$ cat src/rtl/nibble_add_seq_pkg.sv
// Shared definitions for the nibble-serial adder: FSM state encoding and
// the width of the time-shared adder slice.
package nibble_add_seq_pkg;

    localparam int NIBBLE_W = 4;

    typedef enum logic [1:0] {
        ST_IDLE = 2'd0,
        ST_RUN  = 2'd1,
        ST_DONE = 2'd2
    } state_t;

endpackage

$ cat src/rtl/nibble_add_seq_rip_add.sv
// Purely combinational 4-bit ripple-carry adder built from full-adder cells.
module rip_add
    import nibble_add_seq_pkg::*;
(
    input  logic [NIBBLE_W-1:0] A,
    input  logic [NIBBLE_W-1:0] B,
    input  logic                Cin,
    output logic                Cout,
    output logic [NIBBLE_W-1:0] Sum
);

    logic [NIBBLE_W:0] carry;

    assign carry[0] = Cin;

    for (genvar gi = 0; gi < NIBBLE_W; gi++) begin : g_full_adder
        assign Sum[gi]     = A[gi] ^ B[gi] ^ carry[gi];
        assign carry[gi+1] = (A[gi] & B[gi]) | (carry[gi] & (A[gi] ^ B[gi]));
    end

    assign Cout = carry[NIBBLE_W];

endmodule

$ cat src/rtl/nibble_add_seq.sv
// Wide add/subtract unit that reuses one 4-bit ripple adder over NIBBLES
// cycles, least-significant nibble first, behind valid/ready handshakes.
module nibble_add_seq
    import nibble_add_seq_pkg::*;
#(
    parameter int NIBBLES = 4
) (
    input  logic                        clk,
    input  logic                        rst,
    input  logic                        in_valid,
    output logic                        in_ready,
    input  logic [NIBBLE_W*NIBBLES-1:0] a,
    input  logic [NIBBLE_W*NIBBLES-1:0] b,
    input  logic                        cin,
    input  logic                        sub,
    output logic                        out_valid,
    input  logic                        out_ready,
    output logic [NIBBLE_W*NIBBLES-1:0] sum,
    output logic                        cout,
    output logic                        ovf
);

    localparam int W  = NIBBLE_W * NIBBLES;
    localparam int CW = (NIBBLES > 1) ? $clog2(NIBBLES) : 1;
    localparam logic [CW-1:0] K_LAST = CW'(NIBBLES - 1);

    state_t          state_reg, state_next;
    logic [CW-1:0]   k_reg, k_next;
    logic [W-1:0]    a_reg, a_next;
    logic [W-1:0]    b_reg, b_next;
    logic [W-1:0]    acc_reg, acc_next;
    logic            carry_reg, carry_next;
    logic            msb_a_reg, msb_a_next;
    logic            msb_b_reg, msb_b_next;
    logic [W-1:0]    sum_reg, sum_next;
    logic            cout_reg, cout_next;
    logic            ovf_reg, ovf_next;

    logic [W-1:0]          b_in;
    logic [NIBBLE_W-1:0]   nib_sum;
    logic                  nib_cout;
    logic [W-1:0]          nib_ext;

    assign b_in    = sub ? ~b : b;
    assign nib_ext = W'(nib_sum);

    rip_add u_rip_add (
        .A    (a_reg[NIBBLE_W-1:0]),
        .B    (b_reg[NIBBLE_W-1:0]),
        .Cin  (carry_reg),
        .Cout (nib_cout),
        .Sum  (nib_sum)
    );

    always_ff @(posedge clk) begin
        if (rst) begin
            state_reg <= ST_IDLE;
            k_reg     <= '0;
            a_reg     <= '0;
            b_reg     <= '0;
            acc_reg   <= '0;
            carry_reg <= 1'b0;
            msb_a_reg <= 1'b0;
            msb_b_reg <= 1'b0;
            sum_reg   <= '0;
            cout_reg  <= 1'b0;
            ovf_reg   <= 1'b0;
        end else begin
            state_reg <= state_next;
            k_reg     <= k_next;
            a_reg     <= a_next;
            b_reg     <= b_next;
            acc_reg   <= acc_next;
            carry_reg <= carry_next;
            msb_a_reg <= msb_a_next;
            msb_b_reg <= msb_b_next;
            sum_reg   <= sum_next;
            cout_reg  <= cout_next;
            ovf_reg   <= ovf_next;
        end
    end

    always_comb begin
        state_next = state_reg;
        k_next     = k_reg;
        a_next     = a_reg;
        b_next     = b_reg;
        acc_next   = acc_reg;
        carry_next = carry_reg;
        msb_a_next = msb_a_reg;
        msb_b_next = msb_b_reg;
        sum_next   = sum_reg;
        cout_next  = cout_reg;
        ovf_next   = ovf_reg;

        case (state_reg)
            ST_IDLE: begin
                if (in_valid) begin
                    a_next     = a;
                    b_next     = b_in;
                    carry_next = sub | cin;
                    msb_a_next = a[W-1];
                    msb_b_next = b_in[W-1];
                    acc_next   = '0;
                    k_next     = '0;
                    state_next = ST_RUN;
                end
            end
            ST_RUN: begin
                // New nibble enters at the top so nibble 0 lands in [3:0] after NIBBLES shifts.
                a_next     = a_reg >> NIBBLE_W;
                b_next     = b_reg >> NIBBLE_W;
                acc_next   = (acc_reg >> NIBBLE_W) | (nib_ext << (W - NIBBLE_W));
                carry_next = nib_cout;
                k_next     = k_reg + 1'b1;
                if (k_reg == K_LAST) begin
                    k_next     = '0;
                    state_next = ST_DONE;
                    sum_next   = acc_next;
                    cout_next  = nib_cout;
                    ovf_next   = (msb_a_reg == msb_b_reg) && (acc_next[W-1] != msb_a_reg);
                end
            end
            ST_DONE: begin
                if (out_ready) begin
                    state_next = ST_IDLE;
                end
            end
            default: state_next = ST_IDLE;
        endcase
    end

    // Outputs read as zero during any reset cycle, not just after the reset edge.
    assign in_ready  = (state_reg == ST_IDLE) && !rst;
    assign out_valid = (state_reg == ST_DONE) && !rst;
    assign sum       = rst ? '0 : sum_reg;
    assign cout      = rst ? 1'b0 : cout_reg;
    assign ovf       = rst ? 1'b0 : ovf_reg;

endmodule

$ cat config.mk
export PLATFORM = asap7
export DESIGN_NAME = nibble_add_seq
export DESIGN_NICKNAME = d
export VERILOG_FILES = /design/src/rtl/nibble_add_seq_pkg.sv /design/src/rtl/nibble_add_seq_rip_add.sv /design/src/rtl/nibble_add_seq.sv
export SDC_FILE = /design/constraint.sdc
export NUM_CORES = 1
export LEC_CHECK = 0
export ABC_AREA = 1
export BUFFER_PORTS_ARGS = -buffer_cell BUFx2_ASAP7_75t_R
export CORE_MARGIN = 0.5
export CORE_UTILIZATION = 53
export CORNER = BC
export CTS_CLUSTER_DIAMETER = 5
export CTS_CLUSTER_SIZE = 14
export DETAILED_ROUTE_END_ITERATION = 10
export GPL_TIMING_DRIVEN = 0
export HOLD_SLACK_MARGIN = 3.0
export PLACE_DENSITY = 0.9
export SKIP_LAST_GASP = 1
export SLEW_MARGIN = 20
export SYNTH_ARGS = -nofsm -noshare
export SYNTH_HDL_FRONTEND = slang
export SYNTH_SLANG_ARGS = --single-unit
$ cat constraint.sdc
# times in ps, capacitances in fF
create_clock -name clk -period 243 [get_ports clk]
set_clock_uncertainty 15 [all_clocks]
set_input_delay 0 -clock clk [delete_from_list [all_inputs] [get_ports clk]]
set_output_delay 0 -clock clk [all_outputs]
set_load 2 [all_outputs]
======== Yosys cells after proc, flatten, opt, wreduce, memory -nomap -nowiden ========
Index checks and enable logic that the tools add are counted.
word-level totals
  register bits after elaboration ......... 73
  input bits .............................. 38
  output and inout bits ................... 20
operators by class
  add/sub/neg operators ................... 1
  equal/unequal tests ..................... 8
  mux-type cells .......................... 19
  bitwise logic cells ..................... 23
  reductions and logical operators ........ 10
operators by type and width
  cell                                                                   number
  16-bit one-hot mux with 2 select lines                                 3
  16-bit two-way mux                                                     5
  16-bit inverter                                                        1
  12-bit by 16-bit OR with 16-bit output                                 1
  2-bit two-way mux                                                      5
  1-bit bitwise AND                                                      8
  1-bit XOR                                                              8
  2-bit != test, second input constant                                   3
  2-bit one-hot mux with 3 select lines                                  1
  2-bit AND reduction                                                    3
  1-bit OR                                                               5
  2-bit equality test, second input constant                             2
  2-bit one-hot mux with 2 select lines                                  1
  1-bit logical AND                                                      3
  1-bit two-way mux                                                      3
  3-bit AND reduction                                                    1
  2-bit by 1-bit adder with 2-bit output, second input constant          1
  2-bit by 1-bit equality test with 1-bit output, second input constant  1
  2-bit logical NOT                                                      1
  1-bit one-hot mux with 2 select lines                                  1
  2-bit nonzero test                                                     1
  1-bit equality test                                                    1
  1-bit logical NOT                                                      1
  1-bit != test                                                          1

======== Longest topological paths before layout ========
Gate-level depths: netlist (run 1).
  word-level depth ........................ 11
  gate-level depth with buffers ........... 12
  gate-level depth less buffers ........... 12

======== Cells and area by module ========
From an unflattened synthesis (run 1), not the netlist that was laid out.
second synthesis, totals
  cells, all modules ...................... 429
  area total of the unflattened synthesis .. 56.789 um^2
modules (own cells, without submodules)
  module          times used  cells an instance  area each (um^2)  sequential area each (um^2)
  nibble_add_seq  1           417                55.389            20.120
  rip_add         1           12                 1.400             0.000

======== Least setup slack after synthesis (run 1) ========
OpenSTA, ideal clock, no wires.
  path type ............................... register to register
  from .................................... register b_reg[0]
  to ...................................... register ovf_reg
  arrival ................................. 244.4 ps
  required time ........................... 218.7 ps
  path slack .............................. -25.6 ps
  stages on the path, launching flop included .. 13
  path through ............................ DFFHQNx1 -> INVx1 -> FAx1 -> INVx1 -> FAx1 -> INVx1 -> FAx1 -> INVx1 -> FAx1 -> NAND2x1 -> OAI22x1 -> NOR2x1 -> NOR2x1
on the way
  word-level cells in the longest chain between the ends .. 11
  elaborated cells between the ends (all ways) .. 12
  classes of those cells .................. eq/ne (1); bitwise (10); reduce/logical (1)
ends and longest elaborated chain
  item                                        line                          text
  from (decl)                                 nibble_add_seq.sv:30          logic [W-1:0] b_reg, b_next;
  from (signal assigned)                      nibble_add_seq.sv:72          b_reg <= b_next;
  1-bit XOR                                   nibble_add_seq_rip_add.sv:18  assign carry[gi+1] = (A[gi] & B[gi]) | (carry[gi] & (A[gi] ^ B[gi]));
  1-bit bitwise AND                           nibble_add_seq_rip_add.sv:18
  1-bit OR (*)                                nibble_add_seq_rip_add.sv:18
  1-bit bitwise AND (*)                       nibble_add_seq_rip_add.sv:18
  1-bit OR (*)                                nibble_add_seq_rip_add.sv:18
  1-bit bitwise AND (*)                       nibble_add_seq_rip_add.sv:18
  1-bit OR (*)                                nibble_add_seq_rip_add.sv:18
  1-bit XOR (*)                               nibble_add_seq_rip_add.sv:17  assign Sum[gi] = A[gi] ^ B[gi] ^ carry[gi];
  12-bit by 16-bit OR with 16-bit output (*)  nibble_add_seq.sv:113         acc_next = (acc_reg >> NIBBLE_W) | (nib_ext << (W - NIBBLE_W));
  1-bit != test (*)                           nibble_add_seq.sv:121         ovf_next = (msb_a_reg == msb_b_reg) && (acc_next[W-1] != msb_a_reg);
  1-bit logical AND (*)                       nibble_add_seq.sv:121
  to (signal assigned)                        nibble_add_seq.sv:79          ovf_reg <= ovf_next;
  to (decl)                                   nibble_add_seq.sv:37          logic ovf_reg, ovf_next;
Mark *: on every way between the ends. The rest lies on a longest branch, timed or not.
A chain may end at the register's enable or synchronous reset.

======== Worst setup path in the final report (run 1) ========
  from .................................... register carry_reg
  to ...................................... register sum_reg[15]
on the way
  word-level cells in the longest chain between the ends .. 8
ends and longest elaborated chain
  item                                    line                          text
  from (decl)                             nibble_add_seq.sv:32          logic carry_reg, carry_next;
  from (signal assigned)                  nibble_add_seq.sv:74          carry_reg <= carry_next;
  1-bit bitwise AND                       nibble_add_seq_rip_add.sv:18
  1-bit OR                                nibble_add_seq_rip_add.sv:18
  1-bit bitwise AND                       nibble_add_seq_rip_add.sv:18
  1-bit OR                                nibble_add_seq_rip_add.sv:18
  1-bit bitwise AND                       nibble_add_seq_rip_add.sv:18
  1-bit OR                                nibble_add_seq_rip_add.sv:18
  1-bit XOR                               nibble_add_seq_rip_add.sv:17
  12-bit by 16-bit OR with 16-bit output  nibble_add_seq.sv:113
  to (signal assigned)                    nibble_add_seq.sv:77          sum_reg <= sum_next;
  to (decl)                               nibble_add_seq.sv:35          logic [W-1:0] sum_reg, sum_next;
No other way between the ends.

==> results of run 1 <==
==> how the worst min path moves through the flow <==
stage / start / slack (ps) / end
final: in_valid / 4 / carry_reg$_SDFFE_PP0P_
after global routing: in_valid / 4 / carry_reg$_SDFFE_PP0P_
after CTS: b[3] / -30 / b_reg[3]$_SDFFE_PP0P_
after detailed placement: a[14] / 0.4 / a_reg[14]$_SDFFE_PP0P_
after global placement: a[13] / -0.7 / a_reg[13]$_SDFFE_PP0P_
after floorplan: a[12] / -14 / a_reg[12]$_SDFFE_PP0P_
==> per-stage QoR <==
| stage | instance area [um2] | instances | util (%) | power, uW | hold WS, ps |
|---|---|---|---|---|---|
| after floorplan | 54.76 | 421 | - | 659.4 | -14.15 |
| after global placement | 60.93 | 550 | 60.40 | 689.9 | -0.7493 |
| after detailed placement | 60.93 | 550 | 60.40 | 692.9 | 0.3634 |
| after CTS | 71.00 | 682 | 70.39 | 993.6 | -30.00 |
| after global routing | 75.54 | 744 | 74.88 | 1060 | 3.565 |
| final | 75.54 | 744 | 74.88 | 1039 | 4.221 |
==> per-layer routing <==
layer  routed length [um]  vias to the layer above  GRT usage, %
M6                      0                        0             0
M5                     44                        0         4.003
M2                    436                     2426         23.50
M1                      -                     1819             -
M3                    671                      310         23.13
M7                      0                        -             0
M4                    113                       49         2.408
==> cell type report <==
| cell class | instances | area (um2) |
|---|---|---|
| Buffer | 30 | 2.552 |
| Clock buffer | 9 | 0.6561 |
| Clock inverter | 7 | 0.9185 |
| Fill cell | 431 | 25.34 |
| Inverter | 46 | 2.114 |
| Multi-Input combinational cell | 276 | 29.99 |
| Sequential cell | 69 | 20.12 |
| Tap cell | 74 | 2.158 |
| Timing Repair Buffer | 233 | 17.03 |
==> cell families after synthesis <==
logic type	synth area share (%)
simple gates	28.31
compound gates	20.29
buf+inv	8.469
flops	36.75
xor+xnor	4.687
fa+ha+maj	1.491
==> what timing repair did <==
| item | 4_1_cts | 5_1_grt |
|---|---|---|
| pin swaps | 1 | 0 |
| hold endpoints to repair | 68 | 40 |
| setup endpoints to repair | 3 | 3 |
| gates resized for setup | 1 | 0 |
| setup buffers | 2 | 1 |
| hold buffers | 114 | 61 |
==> worst max-delay path: stages, from the launching register on <==
cell and delay [ps]:
DFFHQNx1 44, INVx1 11, FAx1 17, INVx1 12, FAx1 17, INVx1 13
FAx1 18, INVx1 13, FAx1 47, BUFx3 23, OR4x1 29, NAND2x1 9
==> power breakdown <==
group | leakage (uW) | switching [uW] | internal, uW | total (uW)
clock | 0.000958 | 193 | 75.1 | 268
sequential | 0.0113 | 12.3 | 456 | 468
combinational | 0.0330 | 155 | 148 | 303
total | 0.0452 | 360 | 679 | 1040
==> cell usage in the layout (no fill, tap or decap), types with 3 or more instances in the layout <==
master / instances
INVx6: 3
AOI21x1: 47
BUFx3: 10
AOI211x1: 9
AO22x1: 6
OR4x1: 5
AND3x1: 7
INVx3: 3
BUFx6f: 3
NAND3x1: 14
XOR2x2: 4
INVx1: 42
XNOR2x2: 12
NAND2x1: 70
AOI22x1: 9
AO21x1: 18
OR2x2: 4
NOR2x1: 60
BUFx2: 258
DFFHQNx1: 69
FAx1: 4
==> run_results.csv, run 1 <==
group,metric,value,unit
synth,synth_commonest_cells,"70 x NAND2x1, 69 x DFFHQNx1, 60 x NOR2x1",
timing,fin_crit,279.9,ps
timing,worst_slew_pin_slew,61.26,ps
timing,setup_slack,-36.85,ps
worst_setup_path,startpoint,"carry_reg$_SDFFE_PP0P_",
layout,fin_nets,707,
drt,drt-vias-per-instance,6.188,
clocking,htree_levels,3,
global_route,grt.overflow.total,0,
layout,drive_gt1_share,45.67,%
synth,async_flop_share,0,%
global_route,grt_usage,10.94,%
die,die_x,11.16,um
synth,ys.flop_type,"DFFHQNx1",
timing,period_share,115.2,%
timing,maxSlewViolCount,0,
hold_path,min_path_cells,6,
drt,via_count,4604,
synth,avgSynthCellArea,0.1300,um2
layout,diodes,0,
pwr,p_leak,0.04517,uW
clocking,cts_sinks,69,
synth,synthCells,421,
die,io_pins,58,
synth,ys_ff_latch,69,
global_route,grt_pass1_wl,1737,um
timing,slew_headroom,80.86,%
drt,drt_wl_total,1265,um
worst_setup_path,end_kind,"flip-flop",
worst_setup_path,arrival,304,ps
global_route,grt_start_max_net_pins,15,
clocking,root_buffer,"BUFx2",
synth,yosysMostFrequentCell,"NAND2x1",
drt,drc,0,
synth,synth.distinct_cells,27,
placed_design,gp_congestion,0.5698,
clocking,insertion_delay,49,ps
synth,seq_area_frac_synth,36.75,%
drt,postRouteAntennaNets,0,
worst_setup_path,r2r_end,"sum_reg[15]$_SDFFE_PP0P_",
worst_setup_path,cp-endpoint,"sum_reg[15]$_SDFFE_PP0P_",
timing,rsz0062_at_grt,"true",
placed_design,dp_worst_setup_slack,-51.47,ps
timing,tns,-103.7,ps
drt,wl_per_cell,1.700,um
placed_design,io_buffers,55,
hold_path,hold_path_class,"primary input to flip-flop",
clocking,clk_pin_slew,32,ps
die,start_util,54.27,%
pwr,pwr_density_cell,13750,nW/um2
synth,synth_area_leader_cell,"DFFHQNx1",
worst_setup_path,worst_ep_required_time,267,ps
clocking,cts_tree,"built",
timing,setup_violations,3,
synth,synth_top_area_share,36.75,%
synth,yosys-top-cells-area,"DFFHQNx1 37%, NAND2x1 11%, AOI21x1 10%",
pwr,ir_worst_vdd,4.993,mV
die,num_rows,37,
run_status,status,"complete, but fails checks",
worst_setup_path,regToRegStartpoint,"carry_reg$_SDFFE_PP0P_",
synth,yosys_warnings,1,
worst_setup_path,reg2reg_slack,-37,ps
clocking,cts_inserted_buffers,9,
die,dieArea,124.6,um2
job,cap_violations,0,
timing,hold_violations,0,
worst_setup_path,worst_r2r_path_depth,11,
placed_design,hpwl,687.6,um
synth,synth_nets,463,
timing,fmax,3573,MHz
die,coreArea,100.9,um2
global_route,grt_pass1_vias,3989,
worst_setup_path,cp-start-kind,"flip-flop",
die,chipHeight,11.16,um
drt,drt_iter0_markers,62,
drt,drt_first_pass_iters,3,
synth,syn_area,54.75,um2
worst_setup_path,critPathKind,"flip-flop to flip-flop",
worst_setup_path,cp_max_fo,2,
run_status,violations,"setup timing",
layout,syn2layout_area_growth,37.98,%
clocking,clk_path_buf_depth,2,
Note: power is estimated with default switching activity, not from simulation.
==> run 2: changes to the inputs <==
--- a/config.mk
+++ b/config.mk
@@ -8,14 +8,14 @@
 export ABC_AREA = 1
 export BUFFER_PORTS_ARGS = -buffer_cell BUFx2_ASAP7_75t_R
 export CORE_MARGIN = 0.5
-export CORE_UTILIZATION = 53
+export CORE_UTILIZATION = 45
 export CORNER = BC
 export CTS_CLUSTER_DIAMETER = 5
 export CTS_CLUSTER_SIZE = 14
 export DETAILED_ROUTE_END_ITERATION = 10
 export GPL_TIMING_DRIVEN = 0
 export HOLD_SLACK_MARGIN = 3.0
-export PLACE_DENSITY = 0.9
+export PLACE_DENSITY = 0.8
 export SKIP_LAST_GASP = 1
 export SLEW_MARGIN = 20
 export SYNTH_ARGS = -nofsm -noshare
==> run_results.csv, run 2 (same netlist as run 1, synthesis figures left out) <==
group,metric,value,unit
clocking,htree_levels,3,
die,io_pins,58,
global_route,grt_pass1_vias,4204,
die,num_rows,40,
layout,stdcell_count,734,
placed_design,gp_congestion,0.5363,
clocking,clk_pin_slew,18,ps
worst_setup_path,cp-start-kind,"flip-flop",
timing,rsz0062_at_grt,"true",
timing,hold_ws,3.411,ps
timing,setup_slack,-22.45,ps
layout,diodes,0,
global_route,gr-usage-m3,21.24,%
timing,period_share,109.2,%
pwr,ir_worst_vdd,7.069,mV
drt,drt_first_pass_iters,2,
pwr,pwr_density_cell,15680,nW/um2
global_route,grt.overflow.total,0,
timing,slew_headroom,79.65,%
pwr,p_leak,0.04558,uW
run_status,violations,"setup timing",
clocking,cts_tree,"built",
clocking,cts_sinks,69,
layout,layout_common_cells,"232 x BUFx2, 70 x NAND2x1, 69 x DFFHQNx1",
worst_setup_path,slowest_stage,"FAx1",
worst_setup_path,r2r_end,"sum_reg[15]$_SDFFE_PP0P_",
hold_path,worstHoldStart,"sub",
worst_setup_path,worst_ep_required_time,267,ps
worst_setup_path,reg2reg_slack,-22,ps
global_route,top_usage_layer,"M3",
timing,fmax,3767,MHz
placed_design,hpwl,697.7,um
worst_setup_path,critPathKind,"flip-flop to flip-flop",
hold_path,hold_path_class,"primary input to flip-flop",
run_status,status,"complete, but fails checks",
worst_setup_path,end_kind,"flip-flop",
die,coreArea,118.4,um2
drt,drt_iter0_markers,30,
die,start_util,46.24,%
layout,fin_nets,691,
global_route,grt_util_m2,20.06,%
worst_setup_path,crit_family,"adder cells",
die,chipHeight,12.03,um
layout,drive_gt1_share,44.34,%
drt,postRouteAntennaNets,0,
drt,wl_per_cell,1.549,um
die,die_x,12.03,um
placed_design,dp.cells,556,
timing,hold_violations,0,
timing,tns,-64.67,ps
layout,syn2layout_area_growth,37.82,%
global_route,grt_start_max_net_pins,13,
drt,drt-vias-per-instance,5.913,
timing,maxSlewViolCount,0,
worst_setup_path,crit_chain,"INVx1 -> FAx1 -> INVx1 -> FAx1 -> INVx1 -> FAx1 -> INVx1 -> FAx1 -> BUFx3 -> OR4x1 -> NAND2x1",
drt,via_count,4340,
clocking,cts_inserted_buffers,9,
worst_setup_path,worst_r2r_path_depth,11,
hold_path,min_to,"b_reg[0]$_SDFFE_PP0P_",
clocking,insertion_delay,47,ps
layout,layout_commonest_cell,"BUFx2",
job,cap_violations,0,
worst_setup_path,arrival,289,ps
timing,setup_violations,3,
placed_design,dp_worst_setup_slack,-53.34,ps
placed_design,io_buffers,55,
worst_setup_path,cp_max_fo,2,
global_route,m4_usage,2.148,%
timing,fin_crit,265.5,ps
worst_setup_path,regToRegStartpoint,"carry_reg$_SDFFE_PP0P_",
drt,drc,0,
clocking,clk_path_buf_depth,2,
drt,drt_wl_total,1137,um
worst_setup_path,max_stage_delay,42,ps
timing,worst_slew_pin_slew,65.11,ps
global_route,grt_usage,9.566,%
hold_path,min_path_cells,6,
die,dieArea,144.7,um2
clocking,root_buffer,"BUFx4",
worst_setup_path,crit_buf_inv,5,
global_route,grt_pass1_wl,1822,um
## run 2: cell count changes in the layout (fill, tap and decap cells not counted)
cell / delta
BUFx24: +1
INVx3: -1
CKINVDCx5p33: -1
INVx6: -3
BUFx4: +9
BUFx12: +4
BUFx2: -26
BUFx3: +1
## run 2: cell type report
cell class | count | area [um2]
clock inverters | 2 | 0.1750
inverters | 46 | 2.114
plain buffers | 30 | 2.552
repair buffers | 217 | 15.88
multi-input cells | 276 | 29.99
clock buffers | 14 | 2.289
flip-flops and latches | 69 | 20.12
fillers | 516 | 42.94
well taps | 80 | 2.333
## run 2: how the worst max path moves through the flow
stage	startpoint	end	cells after the start
6_report	carry_reg$_SDFFE_PP0P_	sum_reg[15]$_SDFFE_PP0P_	11
5_1_grt	carry_reg$_SDFFE_PP0P_	sum_reg[15]$_SDFFE_PP0P_	11
4_1_cts	a_reg[0]$_SDFFE_PP0P_	sum_reg[15]$_SDFFE_PP0P_	11
3_5_place_dp	a_reg[0]$_SDFFE_PP0P_	ovf_reg$_SDFFE_PP0P_	12
3_3_place_gp	a_reg[0]$_SDFFE_PP0P_	ovf_reg$_SDFFE_PP0P_	12
2_1_floorplan	a_reg[0]$_SDFFE_PP0P_	ovf_reg$_SDFFE_PP0P_	12
## run 2: report_power, final
part	internal, uW	switching (uW)	leakage (uW)
sequential	456	12.1	0.0113
clock	259	165	0.00219
combinational	142	149	0.0321
## run 2: timing repair
action | 4_1_cts | 5_1_grt
resized for setup | 1 | 0
endpoints found under the setup margin | 3 | 3
hold buffers | 116 | 42
endpoints found under the hold margin | 65 | 37
setup buffers | 3 | 1
pin swaps | 2 | 1
## run 2: per-stage QoR
step | area, um2 | power (uW) | utilization [%]
after floorplan | 54.76 | 659.4 | -
after global placement | 61.10 | 691.5 | 51.61
after detailed placement | 61.10 | 693.9 | 51.61
after CTS | 72.30 | 1159 | 61.07
after global routing | 75.45 | 1210 | 63.73
final | 75.45 | 1183 | 63.73
## run 2: routing by layer
layer  share of wire [%]  routed length (um)
M7                     0                   0
M6                     0                   0
M5                   3.3                  37
M4                   7.6                  86
M3                    53                 597
M2                    37                 417
## run 2: worst min-delay path: stages
cell and delay (ps):
BUFx2 21, XNOR2x2 19, BUFx2 11, NAND2x1 6
NAND2x1 11, AOI21x1 7
==> run 3: changes to the inputs <==
--- a/config.mk
+++ b/config.mk
@@ -10,6 +10,7 @@
 export CORE_MARGIN = 0.5
 export CORE_UTILIZATION = 45
 export CORNER = BC
+export CTS_BUF_LIST = BUFx8_ASAP7_75t_R
 export CTS_CLUSTER_DIAMETER = 5
 export CTS_CLUSTER_SIZE = 14
 export DETAILED_ROUTE_END_ITERATION = 10
==> run_results.csv, run 3 (same netlist as run 1, synthesis figures left out) <==
group,metric,value,unit
drt,via_count,4171,
timing,rsz0062_at_grt,"true",
layout,utilization,61.12,%
worst_setup_path,worst_ep_required_time,265,ps
hold_path,hold_path_class,"primary input to flip-flop",
placed_design,hpwl,697.7,um
worst_setup_path,critPathKind,"flip-flop to flip-flop",
global_route,grt_pass1_vias,4240,
drt,drt-vias-per-instance,5.984,
layout,syn2layout_area_growth,32.17,%
layout,layout_common_cells,"196 x BUFx2, 70 x NAND2x1, 69 x DFFHQNx1",
pwr,p_leak,0.04328,uW
drt,drc,0,
timing,worst_slew_pin_slew,63.42,ps
worst_setup_path,cp-start-kind,"flip-flop",
clocking,clk_pin_slew,13,ps
placed_design,gp_congestion,0.5363,
run_status,status,"complete, but fails checks",
layout,fin_area,72.36,um2
timing,period_share,109.9,%
layout,multiInputGateArea,29.99,um2
die,num_rows,40,
worst_setup_path,arrival,289,ps
pwr,pwr_density_cell,15100,nW/um2
layout,stdcell_count,697,
timing,fmax,3744,MHz
drt,drt_first_pass_iters,2,
die,start_util,46.24,%
layout,diodes,0,
worst_setup_path,end_kind,"flip-flop",
drt,drt_iter0_markers,53,
clocking,htree_levels,3,
global_route,grt.overflow.total,0,
pwr,p_seq_share,43.1,%
pwr,p_int,767.2,uW
job,cap_violations,0,
pwr,clockPowerShare,32.0,%
die,chipHeight,12.03,um
layout,regArea,20.12,um2
timing,setup_violations,3,
pwr,power_frac_comb,24.9,%
clocking,root_buffer,"BUFx8",
global_route,grt_start_max_net_pins,13,
timing,fin_crit,267.1,ps
timing,maxSlewViolCount,0,
drt,wl_per_cell,1.521,um
timing,hold_ws,3.051,ps
layout,fin_nets,654,
clocking,cts_inserted_buffers,9,
run_status,violations,"setup timing",
layout,fillCellCount,543,
placed_design,place_area,61.10,um2
placed_design,io_buffers,55,
pwr,p_sw,325.3,uW
placed_design,dp.cells,556,
drt,drt_wl_total,1060,um
timing,hold_violations,0,
clocking,insertion_delay,40,ps
worst_setup_path,cp_max_fo,2,
die,io_pins,58,
clocking,cts_sinks,69,
global_route,grt_pass1_wl,1804,um
drt,postRouteAntennaNets,0,
pwr,swShare,29.77,%
timing,setup_slack,-24.08,ps
timing,tns,-69.52,ps
timing,slew_headroom,80.18,%
die,die_x,12.03,um
die,coreArea,118.4,um2
layout,layout_commonest_cell,"BUFx2",
clocking,cts_tree,"built",
global_route,grt_usage,9.349,%
die,dieArea,144.7,um2
clocking,clk_path_buf_depth,2,
layout,drive_gt1_share,41.17,%
pwr,ir_worst_vdd,8.275,mV
run 3: path summary, 6_finish.rpt:
path                                         endpoint  cells after the start  slack [ps]                   start
worst max-delay path             ovf_reg$_SDFFE_PP0P_                     13         -24  carry_reg$_SDFFE_PP0P_
worst max register to register   ovf_reg$_SDFFE_PP0P_                     13         -24  carry_reg$_SDFFE_PP0P_
worst min register to register  k_reg[1]$_SDFFE_PP0P_                      1          24   k_reg[1]$_SDFFE_PP0P_
worst min-delay path            b_reg[8]$_SDFFE_PP0P_                      7           3                    b[8]
run 3: critical path: stages (launching register included):
cell and delay, ps:
DFFHQNx1 42, INVx2 9, FAx1 16, INVx1 13, FAx1 18, INVx1 12, FAx1 18, INVx1 14
FAx1 44, BUFx3 23, NAND2x1 9, OAI22x1 12, NOR2x1 11, NOR2x1 8
run 3: final cells by class:
cell class / count / area share, %
well taps: 80 / 3.224
multi-input cells: 276 / 41.45
plain buffers: 30 / 3.526
repair buffers: 180 / 18.19
flip-flops and latches: 69 / 27.81
clock inverters: 7 / 0.6851
clock buffers: 9 / 2.176
inverters: 46 / 2.942
run 3: timing repair:
action,4_1_cts,5_1_grt
setup endpoints to repair,3,4
pin swaps,3,7
cloned,0,0
resized for setup,1,1
hold buffers,116,6
hold endpoints to repair,59,2
setup buffers,2,1
run 3: per-layer routing:
layer,vias to the layer above,track usage (%),routed length (um)
M2,2209,19.97,394
M1,1713,-,-
M3,195,20.36,563
M7,-,0,0
M5,0,2.835,30
M4,54,2.067,71
M6,0,0,0
run 3: power groups by stage:
stage          registers [uW]  logic, uW  clock network (uW)
6_report                  471        272                 350
5_1_grt                   472        283                 366
4_1_cts                   471        265                 352
3_5_place_dp              483        210                   0
3_3_place_gp              483        208                   0
2_1_floorplan             482        177                   0
run 3: per-stage QoR:
stage | worst slack (ps) | total power, uW
3_5_place_dp | -53.34 | 693.9
3_3_place_gp | -48.46 | 691.5
2_1_floorplan | -22.63 | 659.4
6_report | -24.08 | 1093
5_1_grt | -33.80 | 1121
4_1_cts | -24.23 | 1088
